<file path="src/rtl/pe_sched.sv">
// pe_sched: sequencer for one PE. On start it loads INST_NUM instructions, then
// DWORDS operand words, runs the program for max(iter_num,1) iterations, and
// captures the first dout_pe seen in the last iteration or the drain window.
// Optional macro PE_SCHED_WDOG_EN adds a load watchdog that sets err[1] and aborts.
// Ports:
//   clk, rst (sync, active-low)      : clock / reset
//   start, iter_num                  : job request and iteration count
//   busy, done, err[1:0]             : job status (err: [0] load gap, [1] watchdog)
//   s_inst_v/s_inst/s_inst_rdy       : instruction stream in
//   s_data_v/s_data/s_data_rdy       : operand stream in
//   inst_in_v/inst_in, din_pe_v/din_pe, alpha_v : to pe
//   dout_pe_v/dout_pe                : from pe
//   res_v, res                       : captured result
module pe_sched #(
    parameter int unsigned DATA_W    = 32,
    parameter int unsigned INST_W    = 32,
    parameter int unsigned INST_NUM  = 16,
    parameter int unsigned DWORDS    = 16,
    parameter int unsigned ITER_W    = 8,
    parameter int unsigned DRAIN_CYC = 14,
    parameter int unsigned WDOG_CYC  = 1024
) (
    input  logic              clk,
    input  logic              rst,
    input  logic              start,
    input  logic [ITER_W-1:0] iter_num,
    output logic              busy,
    output logic              done,
    output logic [1:0]        err,
    input  logic              s_inst_v,
    input  logic [INST_W-1:0] s_inst,
    output logic              s_inst_rdy,
    input  logic              s_data_v,
    input  logic [DATA_W-1:0] s_data,
    output logic              s_data_rdy,
    output logic              inst_in_v,
    output logic [INST_W-1:0] inst_in,
    output logic              din_pe_v,
    output logic [DATA_W-1:0] din_pe,
    output logic              alpha_v,
    input  logic              dout_pe_v,
    input  logic [DATA_W-1:0] dout_pe,
    output logic              res_v,
    output logic [DATA_W-1:0] res
);

    localparam int unsigned MAX_ID  = (INST_NUM > DWORDS) ? INST_NUM : DWORDS;
    localparam int unsigned CNT_MAX = (MAX_ID > DRAIN_CYC) ? MAX_ID : DRAIN_CYC;
    localparam int unsigned CNT_W   = $clog2(CNT_MAX + 1);

    typedef enum logic [2:0] {IDLE, LD_INST, LD_DATA, RUN, DRAIN} state_t;

    state_t              state, state_nxt;
    logic [CNT_W-1:0]    cnt, cnt_nxt;
    logic [ITER_W-1:0]   it, it_nxt, iters, iters_nxt;
    logic [1:0]          err_nxt;
    logic                got, got_nxt;
    logic [DATA_W-1:0]   res_nxt, din_nxt;
    logic [INST_W-1:0]   inst_nxt;
    logic                res_v_nxt, done_nxt, inst_v_nxt, din_v_nxt, alpha_nxt;
    logic                inst_beat, data_beat, last_iter;

    assign inst_beat = s_inst_v & s_inst_rdy;
    assign data_beat = s_data_v & s_data_rdy;
    assign last_iter = (it == iters - ITER_W'(1));

`ifdef PE_SCHED_WDOG_EN
    localparam int unsigned WD_W = $clog2(WDOG_CYC + 1);
    logic [WD_W-1:0] wd, wd_nxt;
`else
    logic unused_wdog;
    assign unused_wdog = (WDOG_CYC == 0);
`endif

    // Next-state, counters and registered-output lookahead
    always_comb begin
        state_nxt  = state;
        cnt_nxt    = cnt;
        it_nxt     = it;
        iters_nxt  = iters;
        err_nxt    = err;
        got_nxt    = got;
        res_nxt    = res;
        res_v_nxt  = 1'b0;
        done_nxt   = 1'b0;
        inst_v_nxt = 1'b0;
        inst_nxt   = inst_in;
        din_v_nxt  = 1'b0;
        din_nxt    = din_pe;
`ifdef PE_SCHED_WDOG_EN
        wd_nxt     = wd;
`endif
        case (state)
            IDLE: begin
                if (start) begin
                    iters_nxt = (iter_num == '0) ? ITER_W'(1) : iter_num;
                    err_nxt   = 2'b00;
                    got_nxt   = 1'b0;
                    cnt_nxt   = '0;
                    it_nxt    = '0;
                    state_nxt = LD_INST;
`ifdef PE_SCHED_WDOG_EN
                    wd_nxt    = '0;
`endif
                end
            end
            LD_INST: begin
                if (inst_beat) begin
                    inst_v_nxt = 1'b1;
                    inst_nxt   = s_inst;
                    if (cnt == CNT_W'(INST_NUM - 1)) begin
                        cnt_nxt   = '0;
                        state_nxt = LD_DATA;
                    end else begin
                        cnt_nxt = cnt + CNT_W'(1);
                    end
                end
            end
            LD_DATA: begin
                if (data_beat) begin
                    din_v_nxt = 1'b1;
                    din_nxt   = s_data;
                    if (cnt == CNT_W'(DWORDS - 1)) begin
                        cnt_nxt   = '0;
                        state_nxt = RUN;
                    end else begin
                        cnt_nxt = cnt + CNT_W'(1);
                    end
                end else if (cnt != '0) begin
                    // PE restarts its write count on a gap; flag it, keep loading
                    err_nxt[0] = 1'b1;
                end
            end
            RUN: begin
                if (cnt == CNT_W'(INST_NUM - 1)) begin
                    cnt_nxt = '0;
                    if (last_iter) begin
                        state_nxt = DRAIN;
                    end else begin
                        it_nxt = it + ITER_W'(1);
                    end
                end else begin
                    cnt_nxt = cnt + CNT_W'(1);
                end
            end
            DRAIN: begin
                if (cnt == CNT_W'(DRAIN_CYC - 1)) begin
                    cnt_nxt   = '0;
                    state_nxt = IDLE;
                end else begin
                    cnt_nxt = cnt + CNT_W'(1);
                end
            end
            default: state_nxt = IDLE;
        endcase

        // First result of the final iteration or drain window wins
        if (((state == RUN && last_iter) || state == DRAIN) && dout_pe_v && !got) begin
            res_nxt   = dout_pe;
            res_v_nxt = 1'b1;
            got_nxt   = 1'b1;
        end

`ifdef PE_SCHED_WDOG_EN
        // Cycles since last accepted beat; abort the job when the limit is hit
        if (state == LD_INST || state == LD_DATA) begin
            if (inst_beat || data_beat) begin
                wd_nxt = '0;
            end else if (wd == WD_W'(WDOG_CYC - 1)) begin
                wd_nxt     = '0;
                cnt_nxt    = '0;
                err_nxt[1] = 1'b1;
                done_nxt   = 1'b1;
                state_nxt  = IDLE;
            end else begin
                wd_nxt = wd + WD_W'(1);
            end
        end
`endif

        // done is shown during the final drain cycle, so a start then is not accepted
        done_nxt  = done_nxt |
                    ((state_nxt == DRAIN) && (cnt_nxt == CNT_W'(DRAIN_CYC - 1)));
        alpha_nxt = ((state_nxt == RUN) && (it_nxt == iters_nxt - ITER_W'(1))) ||
                    (state_nxt == DRAIN);
    end

    // State register
    always_ff @(posedge clk) begin
        if (!rst) begin
            state <= IDLE;
        end else begin
            state <= state_nxt;
        end
    end

    // Counters and registered outputs
    always_ff @(posedge clk) begin
        if (!rst) begin
            cnt        <= '0;
            it         <= '0;
            iters      <= '0;
            got        <= 1'b0;
            err        <= 2'b00;
            busy       <= 1'b0;
            done       <= 1'b0;
            s_inst_rdy <= 1'b0;
            s_data_rdy <= 1'b0;
            inst_in_v  <= 1'b0;
            inst_in    <= '0;
            din_pe_v   <= 1'b0;
            din_pe     <= '0;
            alpha_v    <= 1'b0;
            res_v      <= 1'b0;
            res        <= '0;
`ifdef PE_SCHED_WDOG_EN
            wd         <= '0;
`endif
        end else begin
            cnt        <= cnt_nxt;
            it         <= it_nxt;
            iters      <= iters_nxt;
            got        <= got_nxt;
            err        <= err_nxt;
            busy       <= (state_nxt != IDLE);
            done       <= done_nxt;
            s_inst_rdy <= (state_nxt == LD_INST);
            s_data_rdy <= (state_nxt == LD_DATA);
            inst_in_v  <= inst_v_nxt;
            inst_in    <= inst_nxt;
            din_pe_v   <= din_v_nxt;
            din_pe     <= din_nxt;
            alpha_v    <= alpha_nxt;
            res_v      <= res_v_nxt;
            res        <= res_nxt;
`ifdef PE_SCHED_WDOG_EN
            wd         <= wd_nxt;
`endif
        end
    end

endmodule

</file>
<file path="config.mk">
export PLATFORM = asap7
export DESIGN_NAME = pe_sched
export DESIGN_NICKNAME = d
export VERILOG_FILES = /design/src/rtl/pe_sched.sv
export SDC_FILE = /design/constraint.sdc
export NUM_CORES = 1
export LEC_CHECK = 0
export BUFFER_PORTS_ARGS = -buffer_cell BUFx2_ASAP7_75t_R
export CAP_MARGIN = 20
export CORE_MARGIN = 2
export CORE_UTILIZATION = 50
export CORNER = TC
export CTS_CLUSTER_DIAMETER = 5
export DETAILED_ROUTE_END_ITERATION = 7
export PLACE_DENSITY = 0.88
export SLEW_MARGIN = 5
export SYNTH_ARGS = -nofsm -noshare
export SYNTH_HDL_FRONTEND = slang
export SYNTH_SLANG_ARGS = --single-unit
</file>
<file path="constraint.sdc">
# times in ps, capacitances in fF
create_clock -name clk -period 630 [get_ports clk]
set_input_delay 31.5 -clock clk [delete_from_list [all_inputs] [get_ports clk]]
set_output_delay 31.5 -clock clk [all_outputs]
set_load 2 [all_outputs]
</file>
==> impl_metrics.env, run 1 <==
export IMPL_rows=49
export IMPL_syn_inst=712
export IMPL_p_total_mw=0.6232
export IMPL_start_util_pct=51.18
export IMPL_cp_start_kind="flip-flop"
export IMPL_dieArea_um2=304.1
export IMPL_cts_buffers=17
export IMPL_final_hold_violation_count=0
export IMPL_seq_area_frac_synth_pct=41.98
export IMPL_clockRootBuffer="BUFx4"
export IMPL_status="finished, final reports clean"
export IMPL_crit_slowest_cell="INVx1"
export IMPL_max_clock_freq_mhz=1970
export IMPL_drv_cap=0
export IMPL_clkPwrFrac_pct=45.9
export IMPL_nets=1184
export IMPL_setup_tns_final_ps=0
export IMPL_cts_tree="done"
export IMPL_setup_violations=0
export IMPL_end_kind="flip-flop"
export IMPL_cpPeakStageDelay_ps=89
export IMPL_grt_start_max_net_pins=69
export IMPL_dr_pass1_iters=4
export IMPL_antennaDiodeCount=0
export IMPL_fin_crit_sh_pct=80.56
export IMPL_worstMarginPinSlew_ps=215.6
export IMPL_final_cells=1185
export IMPL_cts_buffer_depth=2
export IMPL_cellPowerDensity_nw_per_um2=5037
export IMPL_cts_reportedPaths_clkPinSlew_ps=16
export IMPL_avgSynthCellArea_um2=0.1268
export IMPL_htree_levels=4
export IMPL_synth_cell_types=41
export IMPL_coreArea_um2=176.5
export IMPL_io_pins=216
export IMPL_clk_latency_ps=89
export IMPL_leakage_nw=125.5
export IMPL_min_path_type="input pin to flip-flop"
export IMPL_p_sw_mw=0.1540
export IMPL_holdPathStages=3
export IMPL_p_int_mw=0.4691
export IMPL_drc=0
export IMPL_grt_pass1_wl_mm=4.158
export IMPL_crit_type="flip-flop to flip-flop"
export IMPL_fp_dieW_um=17.44
export IMPL_place_gp_congestion=0.5698
export IMPL_syn_nets=822
export IMPL_place_detailed_hpwl_mm=1.690
export IMPL_area_growth_pct=37.00
export IMPL_num_fill_cells=683
export IMPL_skew_ps=10.29
export IMPL_cts_num_sinks=130
export IMPL_syn_area_um2=90.31
export IMPL_vias_per_cell=7.182
export IMPL_drt_total_wl_mm=2.943
export IMPL_path_cells="AND5x2 -> XNOR2x2 -> OR3x1 -> AOI211x1 -> BUFx3 -> AO21x1 -> NAND3x1 -> INVx1 -> OA211x2"
export IMPL_synth_warnings=1
export IMPL_grt_pass1_vias=7560
export IMPL_drv_slew=0
export IMPL_combPwrFrac_pct=13.4
export IMPL_p_seq_share_pct=40.7
export IMPL_peakVddDrop_mv=1.899
export IMPL_port_buffers=214
export IMPL_overflow=0
export IMPL_period_minus_slack_ps=507.5
export IMPL_drtIter0Drc=210
export IMPL_ys_ff_latch=130
export IMPL_reg2reg_depth=9
export IMPL_rsz0062_at_grt="false"
export IMPL_swShare_pct=24.71
export IMPL_drive_gt1_share_pct=57.41
export IMPL_crit_required_ps=698
export IMPL_track_usage_pct=10.71
export IMPL_ant_nets=0
export IMPL_arrival_ps=575
export IMPL_maxSlewHeadroom_pct=32.63
export IMPL_die_h_um=17.44
export IMPL_wl_per_cell_um=2.484
export IMPL_crit_path_max_fanout=31
export IMPL_placed_cells=985
export IMPL_vias=8511
critical path: cells and delay by family (launching register included):
kind                   cells  cell delay (ps)
XOR/XNOR                   1               37
buffers and inverters      2              134
AO/OA/AOI/OAI              3              124
AND/OR/NAND/NOR            3              100
flip-flops                 1               82
stage by stage:
step                hold WS [ps]  util, %  cell area (µm²)  setup slack [ps]
finish                     3.873    70.11            123.7             122.5
global route             -0.8922    70.11            123.7             111.4
CTS                      0.03562    69.58            122.8             130.1
detailed placement         67.45    59.86            105.6             128.8
global placement           67.17    59.86            105.6             135.1
floorplan                  43.63        -            90.31             229.4
cells in the mapped netlist:
master,instances,area share [%]
OR3x1,17,1.6
AO32x2,1,0.15
TIELOx1,1,0.048
AND3x1,12,1.2
INVx1,131,6.3
OR2x2,35,3.4
NOR2x1,24,2.3
OA21x2,11,1.2
OAI22x1,1,0.16
BUFx3,1,0.097
OA211x2,102,13
NAND3x1,1,0.18
NAND2x1,45,4.4
BUFx2,39,3.1
AO221x1,1,0.16
AO221x2,1,0.18
XOR2x2,7,1.2
OR3x2,1,0.11
AND5x1,4,0.52
XNOR2x2,14,2.5
AND2x2,25,2.4
BUFx6f,4,0.65
NOR2x2,1,0.16
OR5x1,6,0.77
AOI211x1,3,0.58
AO32x1,2,0.26
AND5x2,1,0.32
XNOR2x1,3,0.58
BUFx4f,2,0.26
AND3x2,1,0.11
OR4x1,12,1.4
AO21x1,46,4.5
NOR3x1,1,0.18
AOI21x1,8,1.0
AO211x2,2,0.52
AO22x1,1,0.15
DFFHQNx1,130,42
AO31x2,1,0.26
AND4x1,6,0.68
XOR2x1,2,0.39
OAI21x1,6,0.77
power by group through the flow:
stage                     registers (mW)  logic, mW  clock network, mW
after floorplan                    0.260     0.0472                  0
after global placement             0.261     0.0626                  0
after detailed placement           0.261     0.0629                  0
after CTS                          0.254     0.0795              0.285
after global routing               0.254     0.0864              0.295
final                              0.254     0.0835              0.286
final cells by class:
| cell class | count | area [µm²] | area share (%) |
|---|---|---|---|
| multi-input combinational | 404 | 42.88 | 34.66 |
| sequential | 130 | 37.91 | 30.64 |
| timing repair buffer | 389 | 28.46 | 23.00 |
| inverter | 131 | 5.730 | 4.631 |
| clock buffer | 22 | 4.855 | 3.924 |
| tap | 98 | 2.858 | 2.310 |
| clock inverter | 10 | 0.9914 | 0.8013 |
| tie | 1 | 0.04374 | 0.03535 |
state kept, by name (all words and copies together) (netlist names):
| signal | cells |
|---|---|
| inst_in | 32 |
| err | 1 |
| din_pe | 32 |
| iters | 8 |
| din_pe_v | 1 |
| busy | 1 |
| alpha_v | 1 |
| res_v | 1 |
| s_data_rdy | 1 |
| res | 32 |
| it | 8 |
| s_inst_rdy | 1 |
| inst_in_v | 1 |
| state | 3 |
| cnt | 5 |
| got | 1 |
| done | 1 |
metal layers:
layer  vias to the layer above  GRT usage (%)  wire (µm)  part of all wire [%]
M3                         897          20.91       1387                    47
M5                           2          3.905        160                   5.4
M4                         160          4.954        459                    16
M6                           0              0          0                     0
M7                           -              0          0                     0
M1                        3095              -          -                     -
M2                        4357          22.58        936                    32
final timing paths:
path | start | to | slack, ps
max reg2reg | iters[1] | res[6] | 122
min reg2reg | got | got | 73
max | iters[1] | res[6] | 122
min | dout_pe[27] | res[27] | 4
cell families after synthesis:
kind of cell,after synthesis,synth area share (%)
other,1,0.04843
DFF,130,41.98
AOI/OAI and AO/OA,186,23.09
and+or+nand+nor,192,19.70
xor gates and xnor gates,26,4.698
buffers and inverters,177,10.49
what timing repair did:
item	4_1_cts	5_1_grt
hold buffers	155	13
endpoints found under the hold margin	89	13
setup buffers	0	0
gates resized for setup	0	0
placed cells by master, fill, tap and decap left out, drive strengths merged, types with 2 or more instances in the layout:
cell type	count
AND2	25
AND3	13
AND4	6
AND5	5
AO21	46
AO211	2
AO221	2
AO32	3
AOI21	8
AOI211	3
BUF	411
DFFHQN	130
INV	141
NAND2	45
NOR2	25
OA21	11
OA211	102
OAI21	6
OR2	35
OR3	18
OR4	12
OR5	6
XNOR2	17
XOR2	9
No activity file was read; power rests on OpenSTA's default activity.
==> inputs of run 2 (changes only) <==
--- a/config.mk
+++ b/config.mk
@@ -5,6 +5,7 @@
 export SDC_FILE = /design/constraint.sdc
 export NUM_CORES = 1
 export LEC_CHECK = 0
+export ABC_AREA = 1
 export BUFFER_PORTS_ARGS = -buffer_cell BUFx2_ASAP7_75t_R
 export CAP_MARGIN = 20
 export CORE_MARGIN = 2
==> constraint.sdc (replaced) <==
# times in ps, capacitances in fF
create_clock -name clk -period 493 [get_ports clk]
set_input_delay 24.65 -clock clk [delete_from_list [all_inputs] [get_ports clk]]
set_output_delay 24.65 -clock clk [all_outputs]
set_load 2 [all_outputs]
==> run 2 against run 1 <==
Net effect:
- flip-flop and latch count unchanged
- clock power grew 34%
- sequential power is 27% higher
- largest power group unchanged
- final cell count rose by 15%
- power rose by 33%
- worst setup slack got worse by 72 ps
- final area increased by 10%
- global-route usage decreased by 0.42 points
- count of clock-buffer cells in the layout rose by 1
- clock skew is 4.0 ps lower
==> impl_metrics.env, run 2 <==
export IMPL_status="finished, final reports clean"
export IMPL_yosysMostFrequentCell="INVx1"
export IMPL_vias_per_cell=6.347
export IMPL_r2r_slack_ps=50
export IMPL_yosys_most_used_dff="DFFHQNx1"
export IMPL_drv_slew=0
export IMPL_overflow=0
export IMPL_final_hold_violation_count=0
export IMPL_place_gp_congestion=0.5805
export IMPL_io_pins=216
export IMPL_fin_util_pct=73.53
export IMPL_setup_violations=0
export IMPL_peakVddDrop_mv=3.548
export IMPL_swShare_pct=25.83
export IMPL_synth_warnings=1
export IMPL_skew_ps=6.293
export IMPL_synth_area_leaders="DFFHQNx1 (40%), OA21x2 (15%), INVx1 (8.9%), NAND2x1 (6.1%), NOR2x1 (4.8%)"
export IMPL_rows=50
export IMPL_arrival_ps=510
export IMPL_cts_reportedPaths_clkPinSlew_ps=16
export IMPL_crit_path_max_fanout=11
export IMPL_layout_common_cells="BUFx2 (448), INVx1 (194), OA21x2 (137)"
export IMPL_cts_buffers=17
export IMPL_hold_buffers=226
export IMPL_rsz0062_at_grt="false"
export IMPL_ys_ff_latch=130
export IMPL_top_regs="din_pe x32, inst_in x32, res x32"
export IMPL_fp_dieW_um=17.84
export IMPL_fin_crit_sh_pct=89.77
export IMPL_regArea_um2=37.91
export IMPL_setup_tns_final_ps=0
export IMPL_min_path_type="input pin to flip-flop"
export IMPL_worstMarginPinSlew_ps=249.0
export IMPL_coreArea_um2=185.9
export IMPL_drt_total_wl_mm=2.802
export IMPL_synth_cell_types=37
export IMPL_end_kind="flip-flop"
export IMPL_nets=1355
export IMPL_holdWs_ps=2.192
export IMPL_drive_gt1_share_pct=57.00
export IMPL_clk_latency_ps=84
export IMPL_dr_pass1_iters=4
export IMPL_leakage_nw=141.2
export IMPL_cts_setup_buffers=0
export IMPL_synth_largest_area_cell="DFFHQNx1"
export IMPL_yosysTopAreaCellShare_pct=39.57
export IMPL_mostFrequentLayoutCell="BUFx2"
export IMPL_wl_per_cell_um=2.063
export IMPL_num_fill_cells=705
export IMPL_grt_pass1_wl_mm=4.251
export IMPL_place_detailed_hpwl_mm=1.779
export IMPL_die_h_um=17.84
export IMPL_area_growth_pct=42.67
export IMPL_cts_tree="done"
export IMPL_start_util_pct=51.54
export IMPL_cts_num_sinks=130
export IMPL_seq_area_frac_synth_pct=39.57
export IMPL_cp_start_kind="flip-flop"
export IMPL_avgSynthCellArea_um2=0.1186
export IMPL_ant_nets=0
export IMPL_p_int_mw=0.6132
export IMPL_port_buffers=214
export IMPL_track_usage_pct=10.29
export IMPL_grt_start_max_net_pins=68
export IMPL_ys_top_cells_by_count="INVx1 (194), OA21x2 (137), DFFHQNx1 (130)"
export IMPL_vias=8619
export IMPL_multi_input_area_um2=46.16
export IMPL_drc=0
export IMPL_grt_pass1_vias=8257
export IMPL_cellPowerDensity_nw_per_um2=6050
export IMPL_syn_area_um2=95.81
export IMPL_drtIter0Drc=175
export IMPL_dieArea_um2=318.3
export IMPL_crit_required_ps=560
export IMPL_period_minus_slack_ps=442.6
export IMPL_combPwrFrac_pct=14.8
export IMPL_syn_nets=918
export IMPL_cts_buffer_depth=2
export IMPL_htree_levels=4
export IMPL_maxSlewHeadroom_pct=22.18
export IMPL_clockRootBuffer="BUFx4"
export IMPL_synthArstFlopShare_pct=0
export IMPL_antennaDiodeCount=0
export IMPL_cts_resized=0
export IMPL_p_seq_share_pct=39.1
export IMPL_crit_type="flip-flop to flip-flop"
export IMPL_drv_cap=0
export IMPL_syn_inst=808
export IMPL_p_sw_mw=0.2136
export IMPL_clkPwrFrac_pct=46.2
export IMPL_max_clock_freq_mhz=2260
==> run 2: cell count changes after synthesis, sizes merged, moves of 15 or more <==
| cell | delta |
|---|---|
| AO21 | -32 |
| INV | +68 |
| NAND2 | +26 |
| NOR2 | +32 |
| OA21 | +126 |
| OA211 | -69 |
| OAI21 | +17 |
| OR2 | -34 |
| OR3 | -15 |
| XNOR2 | -15 |
==> run 2: final cells by class <==
class,instances,area share (%)
Timing Repair Buffer,455,24.48
Multi-Input combinational cell,441,33.77
Tap cell,100,2.133
Inverter,199,6.453
Tie cell,1,0.03200
Clock buffer,23,3.712
Sequential cell,130,27.73
Clock inverter,9,1.685
==> run 2: cell families after synthesis <==
kind of cell           share of synthesized area (%)
buffers and inverters                          12.21
flip-flops                                     39.57
XOR/XNOR                                       3.394
AND/OR/NAND/NOR                                18.70
other                                        0.04566
AO/OA/AOI/OAI                                  26.08
==> run 2: worst paths after layout <==
check | startpoint | cells after the start | end
setup / recovery | iters[1] | 15 | alpha_v
hold / removal | iter_num[1] | 5 | iters[1]
setup reg to reg | iters[1] | 15 | alpha_v
hold reg to reg | s_inst_rdy | 2 | inst_in_v
==> run 2: routing by layer <==
metal / routed length [µm] / track usage (%) / vias up
M1: - / - / 3375
M2: 903 / 19.89 / 4481
M3: 1413 / 22.17 / 630
M4: 339 / 4.058 / 133
M5: 146 / 3.825 / 0
M6: 0 / 0 / 0
M7: 0 / 0 / -
==> run 2: metrics by stage <==
| stage | power, mW | instances | area, µm² | setup slack, ps |
|---|---|---|---|---|
| CTS | 0.8246 | 1351 | 136.2 | 52.23 |
| detailed placement | 0.4279 | 1093 | 112.3 | 51.45 |
| floorplan | 0.4040 | 808 | 95.81 | 103.6 |
| global placement | 0.4269 | 1093 | 112.3 | 60.70 |
| global route | 0.8415 | 1358 | 136.7 | 31.12 |
| finish | 0.8269 | 1358 | 136.7 | 50.43 |
==> run 2: power groups by stage <==
| stage | Sequential (mW) | Combinational (mW) | Clock [mW] |
|---|---|---|---|
| global placement | 0.333 | 0.0934 | 0 |
| global route | 0.323 | 0.127 | 0.392 |
| finish | 0.323 | 0.122 | 0.382 |
| floorplan | 0.333 | 0.0712 | 0 |
| detailed placement | 0.334 | 0.0943 | 0 |
| CTS | 0.323 | 0.119 | 0.382 |
==> run 2: worst max-delay path: stages, from the launching register on <==
cell	delay (ps)
DFFHQNx1	76
NAND2x2	36
NOR2x2	28
NAND2x2	27
OAI21x1	17
INVx1	13
NAND2x1	14
NAND2x2	18
INVx2	9
AOI21x1	54
NAND2x1	21
OA21x2	29
AO21x1	23
XOR2x2	34
NAND2x1	10
OAI21x1	13
==> inputs of run 3 (changes only) <==
--- a/config.mk
+++ b/config.mk
@@ -5,7 +5,7 @@
 export SDC_FILE = /design/constraint.sdc
 export NUM_CORES = 1
 export LEC_CHECK = 0
-export ABC_AREA = 1
+export ABC_AREA = 0
 export BUFFER_PORTS_ARGS = -buffer_cell BUFx2_ASAP7_75t_R
 export CAP_MARGIN = 20
 export CORE_MARGIN = 2
==> run 3 against run 2 <==
Net effect:
- hold slack improved by 1.4 ps
- non-clock buffer count fell by 62
- power fell by 2.7%
- core utilization fell by 2.5 points
- sequential power barely moved
- clock power fell by 2%
- count of clock-buffer cells in the layout fell by 2
- clock skew fell by 0.79 ps
- critical path type unchanged
==> impl_metrics.env, run 3 (synthesized netlist as in run 1, its figures left out) <==
export IMPL_status="finished, final reports clean"
export IMPL_max_clock_freq_mhz=2279
export IMPL_drv_slew=0
export IMPL_vias=8498
export IMPL_cts_buffer_depth=2
export IMPL_arrival_ps=507
export IMPL_area_growth_pct=38.75
export IMPL_p_sw_mw=0.2032
export IMPL_rows=49
export IMPL_num_fill_cells=624
export IMPL_maxSlewHeadroom_pct=37.40
export IMPL_cts_tree="done"
export IMPL_drtIter0Drc=151
export IMPL_min_path_type="input pin to flip-flop"
export IMPL_fin_util_pct=71.01
export IMPL_port_buffers=214
export IMPL_multi_input_area_um2=42.88
export IMPL_cpPeakStageDelay_ps=83
export IMPL_crit_type="flip-flop to flip-flop"
export IMPL_final_design_area_no_fill_um2=125.3
export IMPL_placed_cells=987
export IMPL_io_pins=216
export IMPL_cts_setup_buffers=0
export IMPL_mostFrequentLayoutCell="BUFx2"
export IMPL_cellPowerDensity_nw_per_um2=6421
export IMPL_fp_dieW_um=17.44
export IMPL_rsz0062_at_grt="false"
export IMPL_antennaDiodeCount=0
export IMPL_peakVddDrop_mv=2.780
export IMPL_drc=0
export IMPL_placed_area_um2=105.9
export IMPL_place_gp_congestion=0.5806
export IMPL_nets=1188
export IMPL_p_seq_share_pct=40.3
export IMPL_skew_ps=5.501
export IMPL_htree_levels=4
export IMPL_cp_start_kind="flip-flop"
export IMPL_place_ws_ps=56.58
export IMPL_coreArea_um2=176.5
export IMPL_path_cells="AND5x2 -> XNOR2x2 -> OR3x1 -> AOI211x1 -> BUFx3 -> OA211x2 -> AO221x2 -> XOR2x1 -> AND5x1 -> AO32x2"
export IMPL_clk_latency_ps=84
export IMPL_dieArea_um2=304.1
export IMPL_final_cells=1189
export IMPL_period_minus_slack_ps=438.8
export IMPL_dr_pass1_iters=5
export IMPL_timing_final_ws_setup_ps=54.15
export IMPL_track_usage_pct=11.42
export IMPL_setup_tns_final_ps=0
export IMPL_end_kind="flip-flop"
export IMPL_grt_pass1_wl_mm=4.381
export IMPL_cts_reportedPaths_clkPinSlew_ps=16
export IMPL_cts_buffers=17
export IMPL_start_util_pct=51.18
export IMPL_swShare_pct=25.26
export IMPL_final_hold_violation_count=0
export IMPL_fin_crit_sh_pct=89.02
export IMPL_crit_required_ps=561
export IMPL_crit_slowest_cell="DFFHQNx1"
export IMPL_place_detailed_hpwl_mm=1.698
export IMPL_ant_nets=0
export IMPL_overflow=0
export IMPL_cts_num_sinks=130
export IMPL_setup_violations=0
export IMPL_worstMarginPinSlew_ps=200.3
export IMPL_die_h_um=17.44
export IMPL_grt_pass1_vias=7734
export IMPL_drive_gt1_share_pct=57.56
export IMPL_leakage_nw=126.4
export IMPL_clockRootBuffer="BUFx4"
export IMPL_grt_start_max_net_pins=66
export IMPL_combPwrFrac_pct=13.4
export IMPL_drv_cap=0
export IMPL_top_regs="din_pe x32, inst_in x32, res x32"
export IMPL_cts_resized=0
export IMPL_layout_common_cells="BUFx2 (384), INVx1 (131), DFFHQNx1 (130)"
export IMPL_regArea_um2=37.91
export IMPL_p_int_mw=0.6012
export IMPL_wl_per_cell_um=2.496
export IMPL_drt_total_wl_mm=2.968
export IMPL_vias_per_cell=7.147
export IMPL_clkPwrFrac_pct=46.4
export IMPL_crit_path_max_fanout=17
## run 3: changes by cell type in the layout (fill, tap and decap cells not counted), sizes merged, moves of 10 or more
cell,before,now
AOI21,22,8
INV,202,137
OR3,3,18
OR2,1,35
AO21,14,46
BUF,478,414
OA21,137,11
XNOR2,2,17
OA211,33,102
OR4,2,12
OAI21,23,6
NOR2,57,25
NAND2,71,45
## run 3: layout make-up
| type | instances | area share, % |
|---|---|---|
| repair buffers | 393 | 23.02 |
| clock buffers | 21 | 3.828 |
| tie cells | 1 | 0.03491 |
| inverters | 131 | 4.573 |
| multi-input cells | 404 | 34.22 |
| flip-flops and latches | 130 | 30.25 |
| well taps | 98 | 2.281 |
| clock inverters | 11 | 1.792 |
## run 3: what timing repair did
action,CTS,global route
endpoints found under the hold margin,103,1
hold buffers,169,1
setup endpoints to repair,0,0
## run 3: final timing paths
kind               startpoint  endpoint  slack, ps  cells past startpoint
setup / recovery     iters[1]   alpha_v         54                     10
hold / removal    iter_num[1]  iters[1]          4                      5
setup reg to reg     iters[1]   alpha_v         54                     10
hold reg to reg           got       got         74                      2
## run 3: critical path, delay by kind of cell (launching register included)
kind	cells	cell delay (ps)
compound gates	4	111
xor+xnor	2	59
buf+inv	1	42
flops	1	83
simple gates	3	126
## run 3: per-stage QoR
stage	hold slack, ps	total power, mW
detailed placement	60.51	0.4150
CTS	1.531	0.8004
global placement	60.34	0.4143
global route	1.205	0.8193
finish	3.622	0.8045
floorplan	36.78	0.3931
## run 3: per-layer routing
metal | vias to the layer above | track usage (%) | wire, µm
M4 | 144 | 4.128 | 419
M5 | 0 | 3.374 | 137
M3 | 873 | 23.64 | 1438
M7 | - | 0 | 0
M6 | 0 | 0 | 0
M2 | 4380 | 24.21 | 973
M1 | 3101 | - | -
## run 3: power by group through the flow
stage	clock network [mW]	logic (mW)	registers (mW)
floorplan	0	0.0603	0.333
global placement	0	0.0804	0.334
detailed placement	0	0.0809	0.334
CTS	0.372	0.104	0.324
global route	0.384	0.111	0.324
finish	0.373	0.107	0.324
